### src/rtl/fma_pkg.sv
// fma_pkg: shared FMA datapath widths and resolver state encoding
package fma_pkg;
  function automatic int csa_w(input int length);
    return 2 * length + 1;
  endfunction
  function automatic int nch(input int w, input int chunk);
    return (w + chunk - 1) / chunk;
  endfunction
  typedef enum logic [1:0] {
    IDLE = 2'd0,
    RUN  = 2'd1,
    DONE = 2'd2
  } rstate_t;
endpackage

### src/rtl/csa_chunk_adder.sv
// csa_chunk_adder: one CHUNK-bit slice of the carry-propagate adder
module csa_chunk_adder #(
  parameter int CHUNK = 16
) (
  input  logic [CHUNK-1:0] a,
  input  logic [CHUNK-1:0] b,
  input  logic             cin,
  output logic [CHUNK-1:0] s,
  output logic             cout
);
  assign {cout, s} = {1'b0, a} + {1'b0, b} + {{CHUNK{1'b0}}, cin};
endmodule

### src/rtl/csa_resolver.sv
// csa_resolver: resolves a carry-save pair into one word, CHUNK bits per cycle
module csa_resolver
  import fma_pkg::*;
#(
  parameter int LENGTH = 32,
  parameter int CHUNK = 16,
  localparam int W = csa_w(LENGTH)
) (
  input  logic         clk,
  input  logic         rst,
  input  logic [W-1:0] sum_in,
  input  logic [W-1:0] carry_in,
  input  logic         in_valid,
  output logic         in_ready,
  output logic [W-1:0] res,
  output logic         res_zero,
  output logic         res_neg,
  output logic         out_valid,
  input  logic         out_ready
);
  localparam int NCH = nch(W, CHUNK);
  localparam int PW = NCH * CHUNK;
  localparam int IW = NCH > 1 ? $clog2(NCH) : 1;
  rstate_t state, state_d;
  logic [PW-1:0] sum_q, car_q;
  logic [IW-1:0] idx;
  logic cy, zacc, last, cout, nz;
  logic [CHUNK-1:0] a, b, s;
  logic [W-1:0] res_d;
  assign last = idx == IW'(NCH - 1);
  assign a = CHUNK'(sum_q >> (int'(idx) * CHUNK));
  assign b = CHUNK'(car_q >> (int'(idx) * CHUNK));
  csa_chunk_adder #(.CHUNK(CHUNK)) u_add (
    .a(a),
    .b(b),
    .cin(cy),
    .s(s),
    .cout(cout)
  );
  // state register
  always_ff @(posedge clk) state <= rst ? IDLE : state_d;
  // next state and handshake outputs
  always_comb begin
    state_d = state;
    state_d = (state == IDLE && in_valid) ? RUN :
              (state == RUN && last) ? DONE :
              (state == DONE && out_ready) ? IDLE : state;
    in_ready = state == IDLE && !rst;
    out_valid = state == DONE;
  end
  // merge the current chunk into the result and test its in-range bits for zero
  always_comb begin
    res_d = res;
    nz = 1'b0;
    for (int i = 0; i < W; i++) if (i / CHUNK == int'(idx)) res_d[i] = s[i % CHUNK];
    for (int j = 0; j < CHUNK; j++) if (int'(idx) * CHUNK + j < W) nz = nz | s[j];
  end
  // operand capture, chunk iteration and flag latching
  always_ff @(posedge clk) begin
    if (rst) begin
      sum_q <= '0;
      car_q <= '0;
      res <= '0;
      res_zero <= 1'b0;
      res_neg <= 1'b0;
      idx <= '0;
      cy <= 1'b0;
      zacc <= 1'b0;
    end else if (state == IDLE && in_valid) begin
      sum_q <= PW'(sum_in);
      car_q <= PW'(carry_in);
      idx <= '0;
      cy <= 1'b0;
      zacc <= 1'b1;
    end else if (state == RUN) begin
      res <= res_d;
      cy <= cout;
      zacc <= zacc & ~nz;
      idx <= last ? '0 : idx + 1'b1;
      if (last) begin
        res_zero <= zacc & ~nz;
        res_neg <= res_d[W-1];
      end
    end
  end
endmodule

### config.mk
export PLATFORM = ihp-sg13g2
export DESIGN_NAME = csa_resolver
export DESIGN_NICKNAME = d
export VERILOG_FILES = /design/src/rtl/fma_pkg.sv /design/src/rtl/csa_chunk_adder.sv /design/src/rtl/csa_resolver.sv
export SDC_FILE = /design/constraint.sdc
export NUM_CORES = 1
export LEC_CHECK = 0
export BUFFER_PORTS_ARGS = -buffer_cell sg13g2_buf_2
export CORE_MARGIN = 20
export CORE_UTILIZATION = 35
export CTS_CLUSTER_DIAMETER = 30
export DETAILED_ROUTE_END_ITERATION = 7
export PLACE_DENSITY_LB_ADDON = 0.25
export SETUP_SLACK_MARGIN = 0.1
export SLEW_MARGIN = 5
export SYNTH_ARGS = -nofsm -noshare
export SYNTH_HDL_FRONTEND = slang
export SYNTH_HIERARCHICAL = 1
export SYNTH_SLANG_ARGS = --single-unit
### constraint.sdc
create_clock -name clk -period 3.1 [get_ports clk]
set_clock_uncertainty 0.2 [all_clocks]
set_input_delay 0.62 -clock clk [delete_from_list [all_inputs] [get_ports clk]]
set_output_delay 0.62 -clock clk [all_outputs]
set_load 0.005 [all_outputs]
Yosys cells after proc, flatten, opt, wreduce, memory -nomap -nowiden. Cells that the tools add are included.

Flip-flop bits (word level): 204. Input bits: 134. Output and inout port bits: 69. Logic and storage cells: 115.

Add/sub/neg operators: 18. $lt $le $gt $ge: 16. Equal/unequal tests: 7. Shift operators: 2. Mux-type cells: 23. Bitwise gates (word level): 18. Reduce and logical (&&, ||, !) cells: 17.

Operator list (number): $shr 65x7->16 (2); $lt 8x7->1 const B (15); $add 7x4->8 const B (8); $add 7x3->8 const B (4); $mux 1 (20); $add 16x16->17 (1); $add 17x1->17 (1); $add 7x2->8 const B (2); $or 1x1->1 (15); $reduce_and 3->1 (5); $eq 3x3->1 const A (3); $add 7x1->8 const B (1); $lt 7x7->1 const B (1); $logic_and 1x1->1 (4); $mux 2 (2); $reduce_bool 2->1 (2); $add 3x1->3 const B (1); $eq 2x3->1 const A (1); $eq 3x3->1 const B (1); $logic_not 3->1 (1); $mux 3 (1); $reduce_bool 3->1 (1); $eq 2x1->1 const B (1); $eq 2x2->1 const B (1); other kinds (6) (7).

Depth between registers and ports, before layout. Gate-level depths: netlist of the first run.

Depth after elaboration: 38. Gate-level depth with buffers: 20. Depth with buffers taken out: 16.

By module. The synthesis of the first run kept the hierarchy.

Modules (own cells, without submodules): csa_resolver (times used 1, cells an instance 1003, area an instance 18015.1 um^2, sequential area each 9993.7 um^2); csa_chunk_adder (times used 1, cells an instance 113, area an instance 1235.5 um^2, sequential area each 0.0 um^2).

Worst setup path after synthesis of the first run. No wires, ideal clock.

Path type: register -> register. Start: reg idx[0]. End: reg zacc. Library setup time: 0.128 ns. Arrival time: 2.489 ns. Data required time: 2.772 ns. Path slack: 0.283 ns. Stages on the path, launching flop included: 21. Buffers on the path: 5. Clock period less this slack: 2.817 ns. Path through: dfrbpq_1 buf_8 buf_4 buf_4 mux4_1 and2_1 buf_8 o21ai_1 a21oi_1 a21o_1 a21o_1 buf_4 a221oi_1 nor2b_2 o21ai_1 o21ai_1 xnor2_1 nor4_1 nand4_1 and2_1 o21ai_1.

Elaborated cells between the ends (all ways): 70. Classes of those cells: add/sub: 17; order compare: 16; shift: 2; mux: 18; bitwise: 17.

RTL lines: start: declaration (RTL line csa_resolver.sv:26) `logic [IW-1:0] idx;`; start signal: assignment (RTL line csa_resolver.sv:79) `idx <= last ? '0 : idx + 1'b1;`; $shr 65x7->16 (RTL line csa_resolver.sv:32) `assign b = CHUNK'(car_q >> (int'(idx) * CHUNK));`; net b[3] (RTL line csa_resolver.sv:28) `logic [CHUNK-1:0] a, b, s;`; $add 16x16->17 (RTL line csa_chunk_adder.sv:11) `assign {cout, s} = {1'b0, a} + {1'b0, b} + {{CHUNK{1'b0}}, cin};`; $add 17x1->17 (RTL line csa_chunk_adder.sv:11); net s[15] (RTL line csa_resolver.sv:28); $or 1x1->1 (RTL line csa_resolver.sv:56) `for (int j = 0; j < CHUNK; j++) if (int'(idx) * CHUNK + j < W) nz = nz | s[j];`; $mux 1 (RTL line csa_resolver.sv:56); $not 1->1 (RTL line csa_resolver.sv:78) `zacc <= zacc & ~nz;`; $and 1x1->1 (RTL line csa_resolver.sv:78); $mux 1 (RTL line csa_resolver.sv:75) `end else if (state == RUN) begin`; $mux 1 (RTL line csa_resolver.sv:69) `end else if (state == IDLE && in_valid) begin`; end signal: assignment (RTL line csa_resolver.sv:78); end: declaration (RTL line csa_resolver.sv:27) `logic cy, zacc, last, cout, nz;`.

The timed path passes the listed nets, and every way through them passes these cells. The select of a mux whose other input is x is not followed. A chain may end at the register's enable or synchronous reset.

Worst setup path in the final report of the first run.
Start: reg idx[0]. End: reg zacc.

Elaborated cells between the ends (all ways): 70. Classes of those cells: add/sub: 17; order compare: 16; shift: 2; mux: 18; bitwise: 17.

RTL lines: $shr 65x7->16 * (RTL line csa_resolver.sv:31) `assign a = CHUNK'(sum_q >> (int'(idx) * CHUNK));`; net a[2] (RTL line csa_resolver.sv:28); $add 16x16->17 * (RTL line csa_chunk_adder.sv:11); $add 17x1->17 * (RTL line csa_chunk_adder.sv:11); net s[14] (RTL line csa_resolver.sv:28); $or 1x1->1 * (RTL line csa_resolver.sv:56); $mux 1 * (RTL line csa_resolver.sv:56); $or 1x1->1 (RTL line csa_resolver.sv:56); $mux 1 * (RTL line csa_resolver.sv:56); $not 1->1 * (RTL line csa_resolver.sv:78); $and 1x1->1 * (RTL line csa_resolver.sv:78); $mux 1 * (RTL line csa_resolver.sv:75); $mux 1 * (RTL line csa_resolver.sv:69).

The timed path passes the listed nets; every way through them passes the cells marked *. The select of a mux whose other input is x is not followed.

==> out/metrics.cfg, run 1 <==
[clocking]
clk_latency_ns = 0.40
cts_buffer_depth = 3
root_buffer = buf_8
numClockSinks = 204
cts_buffers = 81
htreeDepth = 4
cts.clk_slew.worst_paths_ns = 0.02
cts_tree = done
post_cts_resized = 0
hold_buffers = 0
post-cts-setup-buffers = 0

[global_route]
antenna_found_initial = 0
grt_pass1_wl_um = 70600
gr-total-overflow = 0
grt_max_degree = 17
grtUsageTotal_pct = 8.20
grt_pass1_vias = 9715

[final_layout]
drive_gt1_share_pct = 24.2
num_antenna_cells = 0
nets = 1777
fillCellCount = 3133
synthToLayoutAreaGrowth_pct = 38.2
mostFrequentLayoutCells = nand2_1, buf_2, tiehi
layout_commonest_cell = nand2_1

[power_and_ir_drop]
peakVddDrop_mv = 10.9
leakagePower_nw = 1890
p_per_area_nw_per_um2 = 363

[synthesis]
synth.yosys.seq_area_share_pct = 51.9
synthFlopType = dfrbpq_1
syn_avg_cell_area_um2 = 17.2
synth_area_leaders = dfrbpq_1, nand2_1, a21oi_1
synth_top_area_cell = dfrbpq_1
ys_seq_elements = 204
synth_top_area_share_pct = 51.9
yosysUniqueCellTypes = 36
postSynthCellCount = 1116
syn_area_um2 = 19300
yosys_warnings = 4

[drt]
wl_metal4_um = 817
finalWirelength_um = 46900
wl_metal3_um = 22000
vias = 9012
dr.pass1.iters = 5
routed_via_density = 5.36
wl_metal2_um = 24100
antenna_left = 0
wl_per_cell_um = 27.9
remaining_drc_errors = 0
drt_iter0_drc = 358

[sta]
rsz0062_at_grt = false
fin_crit_sh_pct = 91.3
fmax_mhz = 353
fin_ws_ns = 0.270
tns_ns = 0
fin_crit_ns = 2.83
whs_ns = 0.0947
finalMaxSlewViolations = 0
max_slew.worst_pin.slew_ns = 0.576
drv_fanout = 1
finalSetupViolations = 0
maxSlewHeadroom_pct = 77.0
timing.final.hold_violations = 0

[placement]
io_buffers = 202
post-place-ws_ns = 0.207
gp_congestion = 0.566
hpwl_um = 38000

[floorplanning]
tap-cell-count = 0
fp.dieH_um = 275
start_util_pct = 35.6
row_count = 61
die-area_um2 = 75400
die_w_um = 275
core_area_um2 = 54000
ios = 203

[critical_path]
startpoint_type = flip-flop
critPathKind = flip-flop to flip-flop
crit_arrival_ns = 2.89
crit_required_ns = 3.16
crit_path_max_fanout = 7
crit_path_end_kind = flip-flop

[min_path]
hp-class = flip-flop to flip-flop

[outcome]
violations = fanout limit
status = complete, but fails checks

[run]
drv_cap = 0

## worst paths after layout
check | slack [ns] | end | from | cells past startpoint
setup / recovery | 0.27 | zacc | idx[0] | 17
hold / removal | 0.09 | res[64] | res[64] | 2
setup reg to reg | 0.27 | zacc | idx[0] | 17
hold reg to reg | 0.09 | res[64] | res[64] | 2
## report_power, final
part | internal, W | total (W) | switching (W)
Clock | 0.00400 | 0.00532 | 0.00132
Sequential | 0.00372 | 0.00377 | 0.0000522
Combinational | 0.000228 | 0.000563 | 0.000335
Total | 0.00795 | 0.00966 | 0.00171
## Yosys cell counts (11+ instances only)
master    instances
o21ai_1          20
and2_1           33
buf_4            13
nand2_2          40
xnor2_1          25
a21oi_1         170
buf_8            11
a21oi_2          42
nor2_1           17
mux4_1           32
buf_2            29
nand2_1         370
dfrbpq_1        204
buf_1            32
## stage by stage
step | util (%) | total power (W) | instances | area [um2]
6_report | 49.3 | 0.00966 | 1682 | 26600
5_1_grt | 49.3 | 0.00991 | 1682 | 26600
4_1_cts | 49.2 | 0.00969 | 1682 | 26600
3_5_place_dp | 41.7 | 0.00436 | 1560 | 22500
3_3_place_gp | 41.7 | 0.00435 | 1560 | 22500
2_1_floorplan | - | 0.00415 | 1319 | 20700
## cell type report
class | count | area (um2) | area share [%]
flip-flops and latches | 204 | 10000 | 37.6
multi-input cells | 813 | 8210 | 30.9
clock buffers | 90 | 3860 | 14.5
repair buffers | 328 | 2790 | 10.5
tie cells | 204 | 1480 | 5.57
clock inverters | 32 | 198 | 0.743
inverters | 11 | 63.5 | 0.239
## state kept, by name, indices dropped and copies added (netlist names)
signal    count
res          65
res_neg       1
cy            1
res_zero      1
car_q        65
zacc          1
idx           3
sum_q        65
state         2
## metal layers
layer,track usage (%),up-vias,share of wire (%)
Metal4,0.0454,0,1.7
Metal2,19.6,4082,51
Metal3,13.7,109,47
Metal5,0,-,0
Metal1,-,4821,-
## worst max-delay path, cell delays in order (launching register included)
cell and delay [ns]:
dfrbpq_2 0.24, buf_8 0.12, buf_2 0.19, mux4_1 0.27
and2_1 0.13, and3_1 0.10, o21ai_1 0.08, a21oi_1 0.08
a21o_1 0.18, a221oi_1 0.20, nor2b_2 0.11, a21oi_2 0.11
nor2_1 0.06, xnor2_1 0.20, nor4_1 0.15, nand4_1 0.11
and2_1 0.10, o21ai_1 0.08
## kinds of logic after synthesis
family / count (synthesis) / share of synthesized area [%]
compound gates: 246 / 13.0
xor+xnor: 32 / 2.41
buf+inv: 98 / 5.38
flops: 204 / 51.9
mux: 32 / 6.33
other cells: 1 / 0.0377
simple gates: 503 / 20.9
Power figures use the tool's default switching activity.
==> run 2: changes to the inputs <==
Clock period 3.1 ns to 2.7 ns, I/O delays scaled along.
==> run 2 against run 1 <==
Against the previous run:
- via count rose by 1.9%
- critical path depth rose by 2
- core utilization rose by 1.0 points
- setup slack got worse by 0.19 ns
- largest cell class unchanged
- global-route usage barely moved
- total power rose by 14%
- first-iteration DRC count fell by 9.5%
- critical path type unchanged
- wire length rose by 1.2%
- sequential share of layout area fell by 0.74 points
- register-to-register slack got worse by 0.19 ns
- cell count rose by 2.6%
- non-clock buffer count rose by 47
- the flow still finishes with violations (fanout limit)
==> out/metrics.cfg, run 2 (same netlist as run 1, synthesis figures left out) <==
[outcome]
status = complete, but fails checks
violations = fanout limit

[drt]
vias = 9186  ; +1.9%
dr.pass1.iters = 4  ; -1
antenna_left = 0  ; unchanged
wl_metal4_um = 858  ; +5.0%
finalWirelength_um = 47400  ; +1.2%
wl_per_cell_um = 27.5  ; -1.3%
routed_via_density = 5.33  ; -0.61%
wl_metal2_um = 24100  ; +0.33%
drt_iter0_drc = 324  ; -9.5%
remaining_drc_errors = 0  ; unchanged
wl_metal3_um = 22400  ; +2.1%

[final_layout]
nets = 1824  ; +2.6%
finalInstanceArea_um2 = 27100  ; +2.0%
fillCellCount = 3082  ; -1.6%
drive_gt1_share_pct = 25.4  ; +1.3 points
mostFrequentLayoutCells = nand2_1, buf_2, tiehi
post-route-util_pct = 50.3  ; +1.0 points
multi_input_area_um2 = 8300  ; +1.1%
layout.area.seq_um2 = 10000  ; about the same
layout_commonest_cell = nand2_1
synthToLayoutAreaGrowth_pct = 41.0
largest_registers = car_q: 65 flops, res: 65 flops, sum_q: 65 flops
num_antenna_cells = 0  ; unchanged

[placement]
hpwl_um = 38400  ; +1.1%
io_buffers = 202  ; unchanged
dpl_cell_area_um2 = 22800  ; +1.0%
gp_congestion = 0.578  ; +2.0%
post-place-ws_ns = -0.0389  ; -0.246 ns

[sta]
maxSlewHeadroom_pct = 79.5  ; +2.5 points
timing.final.hold_violations = 0  ; unchanged
whs_ns = 0.0944  ; -0.000335 ns
fmax_mhz = 381  ; +7.9%
finalMaxSlewViolations = 0  ; unchanged
drv_fanout = 1  ; unchanged
fin_crit_sh_pct = 97.2  ; +5.9 points
fin_ws_ns = 0.0768  ; -0.193 ns
finalSetupViolations = 0  ; unchanged
max_slew.worst_pin.slew_ns = 0.514  ; -0.0617 ns
rsz0062_at_grt = true
fin_crit_ns = 2.62  ; -0.207 ns

[clocking]
cts_tree = done
cts.clk_slew.worst_paths_ns = 0.02  ; about the same
numClockSinks = 204  ; unchanged
root_buffer = buf_8
cts_buffers = 81  ; unchanged
clk_latency_ns = 0.39  ; about the same
cts_buffer_depth = 3  ; unchanged
htreeDepth = 4  ; unchanged
hold_buffers = 0  ; unchanged

[global_route]
antenna_found_initial = 0  ; unchanged
grt_max_degree = 17  ; unchanged
grt_pass1_vias = 9889  ; +1.8%
gr-total-overflow = 0  ; unchanged
grt_pass1_wl_um = 71300  ; +1.0%
grtUsageTotal_pct = 8.25  ; +0.049 points

[run]
drv_cap = 0  ; unchanged

[floorplanning]
row_count = 61  ; unchanged
start_util_pct = 35.6  ; unchanged
die_w_um = 275  ; unchanged
core_area_um2 = 54000  ; unchanged
ios = 203  ; unchanged
tap-cell-count = 0  ; unchanged
fp.dieH_um = 275  ; unchanged
die-area_um2 = 75400  ; unchanged

[critical_path]
crit_arrival_ns = 2.69  ; -0.20 ns
crit_required_ns = 2.76  ; -0.40 ns
crit_path_end_kind = flip-flop
startpoint_type = flip-flop
critPathKind = flip-flop to flip-flop
crit_path_max_fanout = 7  ; unchanged

[power_and_ir_drop]
p_seq_share_pct = 39.2  ; +0.2 points
power.switching_w = 0.00195  ; +15%
comb_power_share_pct = 6.4  ; +0.6 points
internal_power_w = 0.00906  ; +14%
leakagePower_nw = 1870  ; -1.1%
peakVddDrop_mv = 6.46  ; -41%
clkPwrFrac_pct = 54.3  ; -0.8 points
total_power_w = 0.0110  ; +14%
p_per_area_nw_per_um2 = 406  ; +12%
swShare_pct = 17.7  ; +0.078 points

[min_path]
hp-class = flip-flop to flip-flop

-- run 2: power by group through the flow --
| stage | logic, W | clock network, W | registers [W] |
|---|---|---|---|
| floorplan | 0.000443 | 0 | 0.00432 |
| global placement | 0.000661 | 0 | 0.00435 |
| detailed placement | 0.000667 | 0 | 0.00435 |
| CTS | 0.000680 | 0.00603 | 0.00432 |
| global route | 0.000789 | 0.00618 | 0.00433 |
| finish | 0.000709 | 0.00599 | 0.00432 |
-- run 2: final cells by class --
| class | instances | area share [%] |
|---|---|---|
| flip-flops and latches | 204 | 36.8 |
| multi-input cells | 813 | 30.6 |
| clock buffers | 86 | 13.9 |
| repair buffers | 375 | 12.2 |
| tie cells | 204 | 5.45 |
| clock inverters | 32 | 0.755 |
| inverters | 11 | 0.241 |
-- run 2: repair_timing --
| action | CTS | global route |
|---|---|---|
| endpoints found under the setup margin | 1 | 27 |
| pin swaps | 8 | 24 |
| resized for setup | 10 | 26 |
| setup buffers | 14 | 13 |
-- run 2: stage by stage --
stage                     instances  TNS [ns]
after floorplan                1319         0
after CTS                      1712         0
after global placement         1580         0
after global routing           1725    -0.517
final                          1725         0
after detailed placement       1580   -0.0389
-- run 2: worst paths after layout --
| path | startpoint | endpoint | slack [ns] | depth (start not counted) |
|---|---|---|---|---|
| max | idx[0] | res[31] | 0.08 | 19 |
| min | res_zero | res_zero | 0.09 | 2 |
| max reg2reg | idx[0] | res[31] | 0.08 | 19 |
| min reg2reg | res_zero | res_zero | 0.09 | 2 |
-- run 2: worst max-delay path, cell delays in order (launching register included) --
cell and delay (ns):
dfrbpq_2 0.20, buf_16 0.09, buf_16 0.07, buf_4 0.12
mux4_1 0.25, and2_2 0.12, xor2_1 0.11, nand4_1 0.15
nor2b_1 0.11, a221oi_1 0.12, nor2b_2 0.11, a21oi_2 0.10
o21ai_1 0.13, xnor2_1 0.15, buf_1 0.10, buf_1 0.06
buf_2 0.08, buf_8 0.08, nand2_2 0.04, a21oi_2 0.08
-- run 2: metal layers --
metal | share of wire, % | global-route usage, % | vias up
Metal1 | - | - | 4918
Metal4 | 1.8 | 0.136 | 0
Metal2 | 51 | 19.4 | 4141
Metal3 | 47 | 14.0 | 127
Metal5 | 0 | 0 | -
==> run 3: changes to the inputs <==
Settings changed: SETUP_SLACK_MARGIN 0.1 to 0.4.
==> run 3 against run 2 <==
Against the previous run:
- global-route usage is 0.095 points higher
- critical path type unchanged
- final area is 4.5% higher
- sequential power hardly changed
- cell count is 2.7% higher
- the flow still finishes with violations (fanout limit)
- clock power is 17% higher
==> out/metrics.cfg, run 3 (same netlist as run 1, synthesis figures left out) <==
[power_and_ir_drop]
internal_power_w = 0.00994  ; +9.7%
swShare_pct = 18.0  ; +0.29 points
p_seq_share_pct = 35.6  ; -3.6 points
clkPwrFrac_pct = 58.0  ; +3.7 points
power.switching_w = 0.00219  ; +12%
peakVddDrop_mv = 11.0  ; +70%
total_power_w = 0.0121  ; +10%
leakagePower_nw = 1820  ; -2.6%
p_per_area_nw_per_um2 = 428  ; +5.4%
comb_power_share_pct = 6.4  ; about the same

[global_route]
grt_pass1_vias = 9933  ; +0.44%
grtUsageTotal_pct = 8.34  ; +0.095 points
grt_max_degree = 17  ; unchanged
gr-total-overflow = 0  ; unchanged
grt_pass1_wl_um = 72000  ; +1.0%
antenna_found_initial = 0  ; unchanged

[critical_path]
startpoint_type = flip-flop
cpLargestDelayFamily = simple AND/OR/NAND/NOR gates
crit_arrival_ns = 2.74  ; +0.05 ns
critPathKind = flip-flop to flip-flop
crit_chain = buf_16, buf_4, mux4_1, and2_2, buf_1, buf_1, o21ai_1, a21oi_1, a21o_2, buf_2, buf_8, nand4_1, and2_2, nor2b_2, o21ai_1, xnor2_1, nor3_1, nand4_1, and2_1, o21ai_1
crit_required_ns = 2.76  ; about the same
crit_path_max_fanout = 8  ; +1
cpPeakStageDelay_ns = 0.22  ; -0.03 ns
critPathBufInv = 6  ; -1
crit_path_end_kind = flip-flop
cpMostUsedCell = o21ai_1
cpMaxStageDelayCell = mux4_1

[final_layout]
layout_commonest_cell = nand2_1
synthToLayoutAreaGrowth_pct = 47.3
mostFrequentLayoutCells = nand2_1, buf_2, tiehi
num_antenna_cells = 0  ; unchanged
fillCellCount = 3015  ; -2.2%
post-route-util_pct = 52.5  ; +2.2 points
nets = 1852  ; +1.5%
drive_gt1_share_pct = 28.6  ; +3.2 points
multi_input_area_um2 = 8400  ; +1.1%
layout.area.seq_um2 = 10000  ; about the same
largest_registers = car_q: 65 flops, res: 65 flops, sum_q: 65 flops

[sta]
whs_ns = 0.0952  ; +0.000867 ns
timing.final.hold_violations = 0  ; unchanged
finalMaxSlewViolations = 0  ; unchanged
max_slew.worst_pin.slew_ns = 0.676  ; +0.162 ns
finalSetupViolations = 0  ; unchanged
fin_crit_sh_pct = 99.3  ; +2.1 points
rsz0062_at_grt = true
fmax_mhz = 373  ; -2.2%
drv_fanout = 1  ; unchanged
fin_crit_ns = 2.68  ; +0.0578 ns
maxSlewHeadroom_pct = 73.0  ; -6.5 points

[clocking]
cts_buffers = 84  ; +3.7%
hold_buffers = 0  ; unchanged
root_buffer = buf_8
htreeDepth = 4  ; unchanged
cts_buffer_depth = 3  ; unchanged
cts_tree = done
clk_latency_ns = 0.39  ; about the same
cts.clk_slew.worst_paths_ns = 0.02  ; about the same
numClockSinks = 204  ; unchanged

[min_path]
hp-class = flip-flop to flip-flop

[floorplanning]
tap-cell-count = 0  ; unchanged
row_count = 61  ; unchanged
fp.dieH_um = 275  ; unchanged
die-area_um2 = 75400  ; unchanged
die_w_um = 275  ; unchanged
core_area_um2 = 54000  ; unchanged
start_util_pct = 35.6  ; unchanged
ios = 203  ; unchanged

[drt]
vias = 9410  ; +2.4%
drt_iter0_drc = 498  ; +54%
wl_metal3_um = 21800  ; -2.6%
antenna_left = 0  ; unchanged
routed_via_density = 5.31  ; -0.28%
wl_per_cell_um = 27.3  ; -0.87%
dr.pass1.iters = 4  ; unchanged
remaining_drc_errors = 0  ; unchanged
finalWirelength_um = 48300  ; +1.8%
wl_metal4_um = 1140  ; +33%
wl_metal2_um = 25300  ; +4.8%

[placement]
hpwl_um = 37500  ; -2.5%
gp_congestion = 0.575  ; -0.52%
io_buffers = 202  ; unchanged

[outcome]
status = complete, but fails checks
violations = fanout limit

[run]
drv_cap = 0  ; unchanged

-- run 3: changes by cell type in the layout (fill, tap and decap cells not counted), sizes merged --
cell,change
buf,+40
inv,+7
-- run 3: path summary, 6_finish.rpt --
check                              start        to  slack [ns]  cells after the start
worst min-delay path            car_q[6]  car_q[6]         0.1                      2
worst max-delay path              idx[0]      zacc        0.02                     20
worst min register to register  car_q[6]  car_q[6]         0.1                      2
worst max register to register    idx[0]      zacc        0.02                     20
-- run 3: area by class of cell --
cell class                 instances  area share (%)
sequential                       204            35.3
clock inverter                    39           0.857
clock buffer                     101            15.8
tie                              204            5.22
inverter                          11           0.230
multi-input combinational        813            29.6
timing repair buffer             400            13.1
-- run 3: timing repair --
action / in CTS / in global routing
resized for setup: 56 / 59
setup buffers: 28 / 24
pin swaps: 21 / 28
setup endpoints to repair: 42 / 50
hold endpoints to repair: 0 / 0
cloned: 0 / 0
-- run 3: tightest hold or removal path, delay by kind of cell, from the launching register on --
| kind | cells | cell delay, ns |
|---|---|---|
| AO/OA/AOI/OAI | 1 | 0.05 |
| flip-flops | 1 | 0.17 |
| AND/OR/NAND/NOR | 1 | 0.04 |
-- run 3: power by group through the flow --
stage	clock network [W]	logic [W]	registers, W
after floorplan	0	0.000443	0.00432
after global placement	0	0.000658	0.00434
after detailed placement	0	0.000665	0.00434
after CTS	0.00705	0.000718	0.00432
after global routing	0.00722	0.000860	0.00433
final	0.00703	0.000778	0.00432
-- run 3: through the flow --
step / setup slack [ns] / instances / area [um2] / setup TNS [ns]
2_1_floorplan: 0.0927 / 1319 / 20800 / 0
3_3_place_gp: -0.0143 / 1580 / 22700 / -0.0143
3_5_place_dp: -0.149 / 1580 / 22700 / -0.149
4_1_cts: 0.0665 / 1748 / 27900 / 0
5_1_grt: -0.140 / 1772 / 28400 / -0.469
6_report: 0.0190 / 1772 / 28400 / 0
-- run 3: metal layers --
| layer | track usage [%] | up-vias | part of all wire, % |
|---|---|---|---|
| Metal3 | 13.5 | 162 | 45 |
| Metal2 | 20.6 | 4274 | 52 |
| Metal5 | 0 | - | 0 |
| Metal1 | - | 4974 | - |
| Metal4 | 0.00568 | 0 | 2.4 |
